**src/rtl/bfly_seq_pkg.sv**
```systemverilog
// Shared types and width helpers for the butterfly sequencer.
package bfly_seq_pkg;

  typedef enum logic [1:0] {
    IDLE  = 2'd0,
    ISSUE = 2'd1,
    DRAIN = 2'd2,
    DONE  = 2'd3
  } state_t;

  // Row-address width; a single-row memory still gets a 1-bit address.
  function automatic int addr_width(input int depth);
    return (depth > 1) ? $clog2(depth) : 1;
  endfunction

  function automatic int widx_width(input int lut_size);
    return (lut_size > 1) ? $clog2(lut_size) : 1;
  endfunction

endpackage

```
**src/rtl/bfly_tag_delay.sv**
```systemverilog
// LATENCY-deep {valid, addr} shift register; reset (active low, synchronous) clears all valid bits.
module bfly_tag_delay #(
  parameter int AW      = 6,
  parameter int LATENCY = 4
) (
  input  logic          clk,
  input  logic          reset,
  input  logic          push_valid,
  input  logic [AW-1:0] push_addr,
  output logic          tag_valid,
  output logic [AW-1:0] tag_addr
);

  logic [LATENCY-1:0] valid_sr;
  logic [AW-1:0]      addr_sr [LATENCY];

  always_ff @(posedge clk) begin
    if (!reset) begin
      valid_sr <= '0;
      for (int i = 0; i < LATENCY; i++) addr_sr[i] <= '0;
    end else begin
      valid_sr[0] <= push_valid;
      addr_sr[0]  <= push_addr;
      for (int i = 1; i < LATENCY; i++) begin
        valid_sr[i] <= valid_sr[i-1];
        addr_sr[i]  <= addr_sr[i-1];
      end
    end
  end

  assign tag_valid = valid_sr[LATENCY-1];
  assign tag_addr  = addr_sr[LATENCY-1];

endmodule

```
**src/rtl/butterfly_sequencer.sv**
```systemverilog
// Issues NTT butterfly rows stage by stage, draining the write-back tag pipeline between stages.
// Define BFLY_PERF_CNT_EN to build the saturating busy-cycle counter on perf_cycles.
module butterfly_sequencer
  import bfly_seq_pkg::*;
#(
  parameter int WIDTH    = 32,
  parameter int SIZE     = 128,
  parameter int LUT_SIZE = 1360,
  parameter int DEPTH    = 64,
  parameter int LATENCY  = 4,
  localparam int AW      = addr_width(DEPTH),
  localparam int WW      = widx_width(LUT_SIZE)
) (
  input  logic          clk,
  input  logic          reset,
  input  logic          start,
  input  logic [3:0]    cfg_stages,
  input  logic [AW:0]   cfg_rows,
  input  logic [WW-1:0] cfg_w_base,
  input  logic          cfg_mode,
  input  logic          cfg_swap,
  input  logic          hold,
  output logic          rd_en,
  output logic [AW-1:0] rd_addr,
  output logic [WW-1:0] w_idx,
  output logic          mode,
  output logic          swap,
  output logic          wr_en,
  output logic [AW-1:0] wr_addr,
  output logic          busy,
  output logic          done,
  output logic [31:0]   perf_cycles
);

  localparam int            DW         = addr_width(LATENCY);
  localparam logic [DW-1:0] DRAIN_LAST = DW'(LATENCY - 1);
  localparam logic [WW-1:0] W_LAST     = WW'(LUT_SIZE - 1);

  if (LATENCY < 1 || WIDTH < 1 || SIZE < 1) begin : g_param_check
    $error("butterfly_sequencer: LATENCY, WIDTH and SIZE must all be at least 1");
  end

  state_t        state, state_next;
  logic [AW-1:0] row;
  logic [3:0]    stage, stages_q;
  logic [AW:0]   rows_q;
  logic [DW-1:0] drain_cnt;
  logic          start_accept, row_last, stage_last, drain_end;

  assign row_last   = ({1'b0, row} == rows_q - (AW+1)'(1));
  assign stage_last = (stage == stages_q - 4'd1);
  assign drain_end  = (drain_cnt == DRAIN_LAST);
  assign rd_addr    = row;

  always_ff @(posedge clk) begin
    if (!reset) state <= IDLE;
    else        state <= state_next;
  end

  // A start arriving while busy is still high (the done cycle) is not accepted.
  always_comb begin
    state_next   = state;
    rd_en        = 1'b0;
    start_accept = 1'b0;
    case (state)
      IDLE: begin
        if (start && !busy) begin
          start_accept = 1'b1;
          state_next   = (cfg_stages == 4'd0 || cfg_rows == '0) ? DONE : ISSUE;
        end
      end
      ISSUE: begin
        rd_en = !hold;
        if (!hold && row_last) state_next = DRAIN;
      end
      DRAIN: begin
        if (drain_end) state_next = stage_last ? DONE : ISSUE;
      end
      DONE:    state_next = IDLE;
      default: state_next = IDLE;
    endcase
  end

  always_ff @(posedge clk) begin
    if (!reset) begin
      row       <= '0;
      stage     <= '0;
      stages_q  <= '0;
      rows_q    <= '0;
      w_idx     <= '0;
      drain_cnt <= '0;
      mode      <= 1'b0;
      swap      <= 1'b0;
      busy      <= 1'b0;
      done      <= 1'b0;
    end else begin
      done <= (state == DONE);
      if (start_accept) begin
        busy      <= 1'b1;
        stages_q  <= cfg_stages;
        rows_q    <= cfg_rows;
        mode      <= cfg_mode;
        swap      <= cfg_swap;
        row       <= '0;
        stage     <= '0;
        w_idx     <= cfg_w_base;
        drain_cnt <= '0;
      end else if (done) begin
        busy <= 1'b0;
      end
      if (state == DONE) begin
        mode <= 1'b0;
        swap <= 1'b0;
      end
      if (rd_en) begin
        row   <= row_last ? '0 : row + AW'(1);
        w_idx <= (w_idx == W_LAST) ? '0 : w_idx + WW'(1);
      end
      // twiddle index deliberately carries on across stages
      if (state == DRAIN) begin
        drain_cnt <= drain_end ? '0 : drain_cnt + DW'(1);
        if (drain_end && !stage_last) stage <= stage + 4'd1;
      end
    end
  end

  bfly_tag_delay #(
    .AW      (AW),
    .LATENCY (LATENCY)
  ) u_tag_delay (
    .clk        (clk),
    .reset      (reset),
    .push_valid (rd_en),
    .push_addr  (rd_addr),
    .tag_valid  (wr_en),
    .tag_addr   (wr_addr)
  );

`ifdef BFLY_PERF_CNT_EN
  logic [31:0] perf_q;

  always_ff @(posedge clk) begin
    if (!reset)                         perf_q <= '0;
    else if (start_accept)              perf_q <= '0;
    else if (busy && perf_q != '1)      perf_q <= perf_q + 32'd1;
  end

  assign perf_cycles = perf_q;
`else
  assign perf_cycles = '0;
`endif

endmodule

```
**config.mk**
```make
export PLATFORM = asap7
export DESIGN_NAME = butterfly_sequencer
export DESIGN_NICKNAME = d
export VERILOG_FILES = /design/src/rtl/bfly_seq_pkg.sv /design/src/rtl/bfly_tag_delay.sv /design/src/rtl/butterfly_sequencer.sv
export SDC_FILE = /design/constraint.sdc
export NUM_CORES = 1
export LEC_CHECK = 0
export ABC_AREA = 0
export BUFFER_PORTS_ARGS = -buffer_cell BUFx2_ASAP7_75t_R
export CORE_AREA = 0.8 0.8 7.4 14.1
export CORNER = WC
export CTS_BUF_LIST = BUFx4_ASAP7_75t_R BUFx8_ASAP7_75t_R BUFx16f_ASAP7_75t_R
export DETAILED_ROUTE_END_ITERATION = 6
export DIE_AREA = 0 0 8.2 14.9
export PLACE_DENSITY = 0.86
export SLEW_MARGIN = 20
export SYNTH_ARGS = -nofsm -noshare
export SYNTH_HDL_FRONTEND = slang
export SYNTH_SLANG_ARGS = --single-unit
```
**constraint.sdc**
```tcl
# times in ps, capacitances in fF
create_clock -name clk -period 860 [get_ports clk]
set_input_delay 172 -clock clk [delete_from_list [all_inputs] [get_ports clk]]
set_output_delay 172 -clock clk [all_outputs]
set_load 10 [all_outputs]
```
==> impl_metrics.csv, run 1 <==
group,metric,value,unit
yosys,netlist_area,49.85,um^2
detailed_routing,drt-m2-wl,276,um
clock_network,clk_path_buf_depth,2,
yosys,synth_top_cell_area_share,39.78,%
final_layout,antennaDiodeCount,0,
yosys,avgSynthCellArea,0.1195,um^2
sta,fmax,1574,MHz
detailed_routing,drt_iter0_drc,118,
sta,fin_setup_tns,0,ps
sta,slew_headroom,44.79,%
sta,rsz0062_at_grt,"false",
critical_path,start_kind,"flip-flop",
final_layout,fin_area,55.35,um^2
critical_path,r2r-end,"stage[3]",
sta,maxSlewViolCount,0,
critical_path,reg2reg_slack,373,ps
clock_network,clk_latency,92,ps
sta,worst_hold_slack,84.40,ps
critical_path,critical_path_required,688,ps
final_layout,stdcell_count,552,
clock_network,clkTransAtPathRegs,36,ps
grt,first_global_vias,2970,
detailed_routing,routedWlPerCell,1.341,um
detailed_routing,ant_nets,0,
pwr,power.density,4923,nW/um^2
yosys,synth_area_leader_cell,"DFFHQNx1",
grt,grtUsagem4,4.066,%
yosys,ys_seq_area_share,39.78,%
final_layout,drive_gt1_share,41.85,%
final_layout,syn2layout_area_growth,11.03,%
min_path,min_path_type,"reg -> reg",
grt,use_m2,16.47,%
pwr,peakVddDrop,0.001348,V
detailed_routing,route.m3.wl,342,um
floorplanning,die_h,14.90,um
grt,grt-busiest-layer,"M2",
grt,grtUsagem3,14.46,%
placed_design,pre_cts_slack,277.6,ps
min_path,hp-start,"u_tag_delay.valid_sr[0]",
sta,setup-violations-final,0,
placed_design,post-place-cells,536,
clock_network,cts_tree,"built",
critical_path,crit_type,"reg -> out",
floorplanning,die_width,8.200,um
grt,grt_max_degree,39,
grt,grt_first_pass_wirelength,1231,um
clock_network,cts-root-buf,"BUFx4",
pwr,p_leak,698.3,nW
clock_network,ctsHoldBuffers,0,
critical_path,rr_worst_depth,5,
floorplanning,initial_core_util,57.19,%
sta,fin_crit,635.1,ps
placed_design,dp_hpwl,554.2,um
sta,finalHoldViolCount,0,
sta,finalCritPeriodShare,73.85,%
yosys,synthTopCellsByArea,"DFFHQNx1 40%, BUFx2 9.7%, AND2x2 8.6%",
clock_network,cts_max_level,3,
yosys,yosysWarnings,1,
detailed_routing,wl_m4,86,um
critical_path,crit_fanout,18,
critical_path,endpoint_kind,"output pin",
critical_path,critPathArrivalTime,463,ps
final_layout,fin_util,63.50,%
detailed_routing,drcViolationCount,0,
placed_design,place.port_buffers,56,
placed_design,postPlaceCellArea,53.19,um^2
detailed_routing,routed_via_density,5.696,
floorplanning,placeableCoreArea,87.16,um^2
clock_network,cts_sinks,68,
critical_path,regToRegStartpoint,"state[0]",
yosys,synthCells,417,
yosys,ys_ff_latch,68,
sta,clock_skew,5.821,ps
clock_network,postCtsSetupBuffers,0,
clock_network,cts_inserted_buffers,9,
final_layout,fin_nets,477,
min_path,holdPathStages,2,
grt,grt_use_total,7.786,%
yosys,synth_cell_types,30,
detailed_routing,vias,3144,
clock_network,cts_resized,0,
grt,overflow,0,
floorplanning,dieArea,122.2,um^2
sta,worstMarginPinSlew,176.7,ps
floorplanning,io_pins,89,
sta,fin_ws,224.9,ps
detailed_routing,dr.pass1.iters,3,
pwr,p_total,0.2725,mW
min_path,hold_end,"u_tag_delay.valid_sr[1]",
status,outcome,"finished, final reports clean",
detailed_routing,routed_wl,740,um
run,max_cap_violations,0,
floorplanning,num_rows,49,
placed_design,gp_congestion,0.5632,
cells by family after synthesis:
family	after synthesis	synth area share (%)
buffers and inverters	134	16.15
AND/OR/NAND/NOR	122	22.58
AO/OA/AOI/OAI	78	16.88
other	1	0.08774
flip-flops	68	39.78
XOR/XNOR	14	4.533
sequential cells by signal (all words and copies together) (netlist names):
signal                count
u_tag_delay.valid_sr      4
rd_addr                   6
stages_q                  4
done                      1
mode                      1
u_tag_delay.addr_sr      24
rows_q                    7
state                     2
stage                     4
busy                      1
swap                      1
w_idx                    11
drain_cnt                 2
layout make-up:
| type | count | area (um^2) |
|---|---|---|
| Clock buffer | 13 | 1.910 |
| Clock inverter | 3 | 0.2479 |
| Fill cell | 477 | 31.81 |
| Inverter | 66 | 2.945 |
| Multi-Input combinational cell | 214 | 21.93 |
| Sequential cell | 68 | 19.83 |
| Tap cell | 98 | 2.858 |
| Tie cell | 32 | 1.400 |
| Timing Repair Buffer | 58 | 4.228 |
placed cells by master, fill, tap and decap left out, types with 7 or more instances in the layout:
| cell | synthesis | layout |
|---|---|---|
| OA21x2 | 17 | 17 |
| TIELOx1 | 1 | 32 |
| OR2x2 | 7 | 7 |
| BUFx2 | 66 | 58 |
| OR4x1 | 7 | 7 |
| BUFx4 | 0 | 9 |
| AND3x1 | 16 | 16 |
| AO32x1 | 9 | 9 |
| AND2x2 | 49 | 49 |
| NOR2x1 | 11 | 11 |
| INVx1 | 64 | 64 |
| OR3x1 | 11 | 11 |
| OA211x2 | 25 | 25 |
| XOR2x2 | 8 | 8 |
| DFFHQNx1 | 68 | 68 |
| NAND2x1 | 11 | 11 |
| AO21x1 | 21 | 21 |
cell usage after synthesis:
cell type	count
OA211x2	25
TIELOx1	1
OR3x1	11
NOR2x1	11
OA21x2	17
XNOR2x1	1
NOR3x1	5
XOR2x2	8
BUFx2	66
INVx1	64
XNOR2x2	5
BUFx6f	2
DFFHQNx1	68
AND4x1	3
AO32x1	9
INVx4	1
OR4x1	7
INVx2	1
OR2x2	7
OAI21x1	1
OA31x2	1
AND5x1	1
AND2x2	49
NAND2x1	11
AOI21x1	2
AO22x1	1
OA222x2	1
OR5x2	1
AND3x1	16
AO21x1	21
report_power, final:
group	internal, mW	switching (mW)
combinational	0.0469	0.0612
clock	0.0344	0.0266
sequential	0.0919	0.0108
total	0.173	0.0987
how the worst max path moves through the flow:
stage / from / end / cells past startpoint
after floorplan: hold / rd_en / 4
after global placement: hold / rd_en / 4
after detailed placement: hold / rd_en / 4
after CTS: state[1] / rd_en / 4
after global routing: state[1] / rd_en / 4
final: state[1] / rd_en / 4
worst max-delay path, cell delays in order, from the launching register on:
cell and delay (ps):
DFFHQNx1 102, INVx1 50, OR3x1 96, INVx4 50, BUFx2 72
metal layers:
metal  vias up  part of all wire [%]
M3         188                    46
M2        1578                    37
M5           0                   4.7
M7           -                     0
M1        1333                     -
M6           0                     0
M4          45                    12
Power figures use the tool's default switching activity.
==> run 2, diff against run 1 <==
- CORE_AREA: 0.8 0.8 7.4 14.1 -> 0.8 0.8 7.7 14.6
- DIE_AREA: 0 0 8.2 14.9 -> 0 0 8.5 15.4
- PLACE_DENSITY: 0.86 -> 0.8
- clock period: 860 -> 586 ps (I/O delays scaled with it)
==> impl_metrics.csv, run 2 (synthesis results as in run 1) <==
group,metric,value,unit
detailed_routing,drt-m2-wl,286,um
detailed_routing,routedWlPerCell,1.363,um
sta,setup-violations-final,0,
detailed_routing,vias,3191,
sta,finalCritPeriodShare,96.29,%
final_layout,fillCellCount,511,
sta,rsz0062_at_grt,"false",
clock_network,cts_inserted_buffers,9,
pwr,swShare,37.62,%
pwr,p_total,0.3987,mW
critical_path,crit_fanout,18,
critical_path,critical_path_required,469,ps
sta,worst_hold_slack,71.94,ps
pwr,power.density,7165,nW/um^2
grt,grt_max_degree,39,
run,max_cap_violations,0,
pwr,p_leak,698.4,nW
clock_network,cts_max_level,3,
clock_network,postCtsSetupBuffers,0,
floorplanning,num_rows,51,
critical_path,start_kind,"flip-flop",
sta,worstMarginPinSlew,180.8,ps
detailed_routing,routed_wl,758,um
clock_network,clk_path_buf_depth,2,
pwr,seq_power_share,37.7,%
min_path,min_path_type,"in -> reg",
placed_design,dp_hpwl,567.3,um
sta,fin_setup_tns,0,ps
floorplanning,die_width,8.500,um
floorplanning,placeableCoreArea,94.43,um^2
final_layout,regMostFlops,"u_tag_delay.addr_sr",
final_layout,antennaDiodeCount,0,
pwr,comb_power_share,40.0,%
floorplanning,io_pins,89,
final_layout,syn2layout_area_growth,11.64,%
detailed_routing,routed_via_density,5.739,
final_layout,drive_gt1_share,42.07,%
critical_path,crit_type,"reg -> out",
detailed_routing,ant_nets,0,
final_layout,final_common_cell,"DFFHQNx1",
placed_design,gp_congestion,0.5570,
final_layout,largest_reg_flops,24,
min_path,hold_end,"rows_q[2]",
critical_path,critPathArrivalTime,447,ps
grt,grt_use_total,7.363,%
detailed_routing,drcViolationCount,0,
sta,fmax,1772,MHz
pwr,power_switching,0.1500,mW
detailed_routing,topRoutingLayerUsed,"M5",
floorplanning,die_h,15.40,um
critical_path,endpoint_kind,"output pin",
sta,fin_ws,21.77,ps
min_path,hp-start,"cfg_rows[2]",
clock_network,clk_latency,93,ps
clock_network,cts_sinks,68,
clock_network,cts_tree,"built",
floorplanning,dieArea,130.9,um^2
clock_network,cts_resized,0,
min_path,holdPathStages,2,
final_layout,fin_util,58.93,%
sta,slew_headroom,43.50,%
placed_design,post-place-cells,540,
final_layout,layout_common_cells,"68 x DFFHQNx1, 64 x INVx1, 57 x BUFx2",
critical_path,r2r-end,"w_idx[10]",
placed_design,postPlaceCellArea,53.32,um^2
clock_network,clkTransAtPathRegs,37,ps
status,outcome,"finished, final reports clean",
pwr,peakVddDrop,0.001867,V
floorplanning,initial_core_util,52.79,%
grt,overflow,0,
final_layout,fin_area,55.65,um^2
placed_design,place.port_buffers,56,
grt,first_global_vias,2930,
critical_path,reg2reg_slack,117,ps
final_layout,seqCellArea,19.83,um^2
final_layout,top_regs,"u_tag_delay.addr_sr x24, w_idx x11, rows_q x7",
pwr,p_int,0.2480,mW
clock_network,cts-root-buf,"BUFx4",
clock_network,ctsHoldBuffers,0,
sta,maxSlewViolCount,0,
detailed_routing,drt_iter0_drc,79,
sta,fin_crit,564.2,ps
pwr,clkPwrFrac,22.2,%
sta,clock_skew,7.011,ps
grt,grt_first_pass_wirelength,1240,um
final_layout,fin_nets,477,
detailed_routing,dr.pass1.iters,4,
final_layout,multi_input_area,21.94,um^2
detailed_routing,wl_m4,83,um
sta,finalHoldViolCount,0,
critical_path,rr_worst_depth,6,
final_layout,stdcell_count,556,
critical_path,regToRegStartpoint,"w_idx[2]",
placed_design,pre_cts_slack,106.3,ps
detailed_routing,route.m3.wl,346,um
==> run 2: cell types whose count changed in the layout (fill, tap and decap cells not counted), sizes merged <==
cell,before,now
BUF,71,69
INV,69,70
CKINVDC,0,1
==> run 2: area by class of cell <==
| class | count | share of cell area [%] |
|---|---|---|
| tie cells | 32 | 2.515 |
| flip-flops and latches | 68 | 35.63 |
| well taps | 102 | 5.345 |
| clock buffers | 11 | 2.803 |
| repair buffers | 58 | 7.624 |
| inverters | 66 | 5.292 |
| clock inverters | 5 | 1.362 |
| multi-input cells | 214 | 39.43 |
==> run 2: worst max path at each step <==
stage / depth (start not counted) / slack [ps] / from / end
2_1_floorplan: 7 / 112 / w_idx[3] / w_idx[10]
3_3_place_gp: 4 / 112 / hold / rd_en
3_5_place_dp: 4 / 106 / hold / rd_en
4_1_cts: 4 / 1 / state[1] / rd_en
5_1_grt: 4 / 4 / state[1] / rd_en
6_report: 4 / 22 / state[1] / rd_en
==> run 2: critical path: stages (launching register included) <==
cell and delay (ps):
DFFHQNx1 101, INVx1 48, OR3x2 90, INVx4 41
BUFx2 70
==> run 2: power by group through the flow <==
stage	clock, mW	sequential, mW	combinational [mW]
6_report	0.0887	0.150	0.160
5_1_grt	0.0934	0.152	0.166
4_1_cts	0.0902	0.151	0.160
3_5_place_dp	0	0.155	0.159
3_3_place_gp	0	0.155	0.159
2_1_floorplan	0	0.151	0.156
==> run 2: routing by layer <==
layer  up-vias  GRT usage [%]
M5           0          3.586
M4          54          2.762
M3         201          13.43
M7           -              0
M6           0              0
M1        1334              -
M2        1602          16.69
==> run 3, diff against run 2 <==
- CORE_AREA: 0.8 0.8 7.7 14.6 -> 0.8 0.8 8 15.3
- DIE_AREA: 0 0 8.5 15.4 -> 0 0 8.8 16.1
- PLACE_DENSITY: 0.8 -> 0.84
- clock period: 586 -> 460 ps (I/O delays scaled with it)
==> impl_metrics.csv, run 3 (synthesis results as in run 1) <==
group,metric,value,unit
grt,grt_use_total,7.582,%
critical_path,crit_path_top_delay_cell,"DFFHQNx1",
detailed_routing,routed_via_density,5.729,
critical_path,critPathArrivalTime,349,ps
critical_path,critPathMaxStageDelay,91,ps
detailed_routing,drcViolationCount,0,
pwr,peakVddDrop,0.002742,V
sta,worstMarginPinSlew,152.0,ps
final_layout,top_regs,"u_tag_delay.addr_sr x24, w_idx x11, rows_q x7",
sta,fin_crit,441.3,ps
sta,maxSlewViolCount,0,
critical_path,crit_family,"buffers and inverters",
final_layout,syn2layout_area_growth,14.45,%
final_layout,fin_nets,493,
critical_path,crit_fanout,11,
pwr,p_total,0.5236,mW
clock_network,cts_max_level,3,
sta,rsz0062_at_grt,"false",
detailed_routing,routed_wl,847,um
critical_path,critical_path_required,368,ps
clock_network,cts_tree,"built",
final_layout,stdcell_count,576,
critical_path,endpoint_kind,"output pin",
detailed_routing,routedWlPerCell,1.470,um
sta,fmax,2266,MHz
clock_network,cts_sinks,68,
final_layout,antennaDiodeCount,0,
floorplanning,placeableCoreArea,102.8,um^2
critical_path,worst-path-buf-inv,3,
sta,slew_headroom,52.50,%
critical_path,crit_chain,"INVx2 > OR3x1 > INVx4 > BUFx6f",
grt,first_global_vias,3269,
placed_design,place.port_buffers,56,
final_layout,fin_util,55.51,%
clock_network,clk_latency,93,ps
final_layout,largest_reg_flops,24,
placed_design,post-place-cells,554,
grt,grt_first_pass_wirelength,1391,um
critical_path,start_kind,"flip-flop",
final_layout,layout_common_cells,"71 x BUFx2, 68 x DFFHQNx1, 63 x INVx1",
final_layout,drive_gt1_share,44.26,%
pwr,power.density,9178,nW/um^2
run,max_cap_violations,0,
grt,grt_max_degree,30,
status,outcome,"finished, final reports clean",
final_layout,final_common_cell,"BUFx2",
sta,finalCritPeriodShare,95.93,%
clock_network,clkTransAtPathRegs,38,ps
sta,finalHoldViolCount,0,
clock_network,cts_inserted_buffers,9,
detailed_routing,ant_nets,0,
floorplanning,num_rows,53,
critical_path,crit_type,"reg -> out",
grt,overflow,0,
floorplanning,initial_core_util,48.50,%
min_path,min_path_type,"in -> reg",
sta,worst_hold_slack,46.03,ps
placed_design,gp_congestion,0.5388,
detailed_routing,vias,3300,
placed_design,dp_hpwl,636.8,um
sta,setup-violations-final,0,
pwr,p_leak,723.0,nW
detailed_routing,drt_iter0_drc,81,
floorplanning,dieArea,141.7,um^2
floorplanning,die_width,8.800,um
final_layout,regMostFlops,"u_tag_delay.addr_sr",
clock_network,ctsHoldBuffers,0,
clock_network,clk_path_buf_depth,2,
clock_network,cts-root-buf,"BUFx4",
detailed_routing,dr.pass1.iters,4,
floorplanning,die_h,16.10,um
floorplanning,io_pins,89,
sta,clock_skew,6.002,ps
## run 3: metal layers
metal	GRT usage, %	wire length (um)	up-vias
M1	-	-	1365
M2	13.60	280	1713
M3	16.31	439	175
M4	2.896	75	47
M5	4.130	51	0
M6	0	0	0
M7	0	0	-
## run 3: path summary, 6_finish.rpt
check                                          startpoint                          to  slack (ps)  cells after the start
worst max-delay path                             state[1]                       rd_en          19                      4
worst min-delay path                          cfg_rows[3]                   rows_q[3]          46                      2
worst max register to register                stages_q[0]                    stage[2]          24                      6
worst min register to register  u_tag_delay.addr_sr[0][5]  u_tag_delay.addr_sr[0][11]          84                      2
## run 3: power by group
part	leakage (nW)	switching (mW)	internal, mW	total (mW)
clock	38.8	0.0581	0.0568	0.115
sequential	177	0.0158	0.171	0.187
combinational	507	0.124	0.0965	0.221
total	723	0.198	0.325	0.524
## run 3: per-stage QoR
stage / instance area, um^2 / setup TNS [ps] / setup WS (ps)
after floorplan: 51.21 / -8.745 / -8.745
after global placement: 54.16 / 0 / 33.67
after detailed placement: 54.16 / 0 / 20.67
after CTS: 56.72 / 0 / 1.012
after global routing: 57.05 / 0 / 7.067
final: 57.05 / 0 / 18.71
## run 3: repair_timing
action	in CTS	in global routing
gates cloned	0	0
endpoints found under the setup margin	1	2
setup buffers	2	4
resized for setup	3	2
## run 3: worst reg2reg max path: cells and delay by family (launching register included)
family	cells	stage delay [ps]
compound gates	3	158
xor+xnor	1	54
simple gates	2	119
flops	1	108
## run 3: layout make-up
cell class | instances | area (um^2)
Fill cell | 517 | 45.72
Tie cell | 32 | 1.400
Tap cell | 106 | 3.091
Timing Repair Buffer | 74 | 5.497
Clock buffer | 11 | 1.560
Inverter | 66 | 2.960
Clock inverter | 5 | 0.7727
Multi-Input combinational cell | 214 | 21.94
Sequential cell | 68 | 19.83
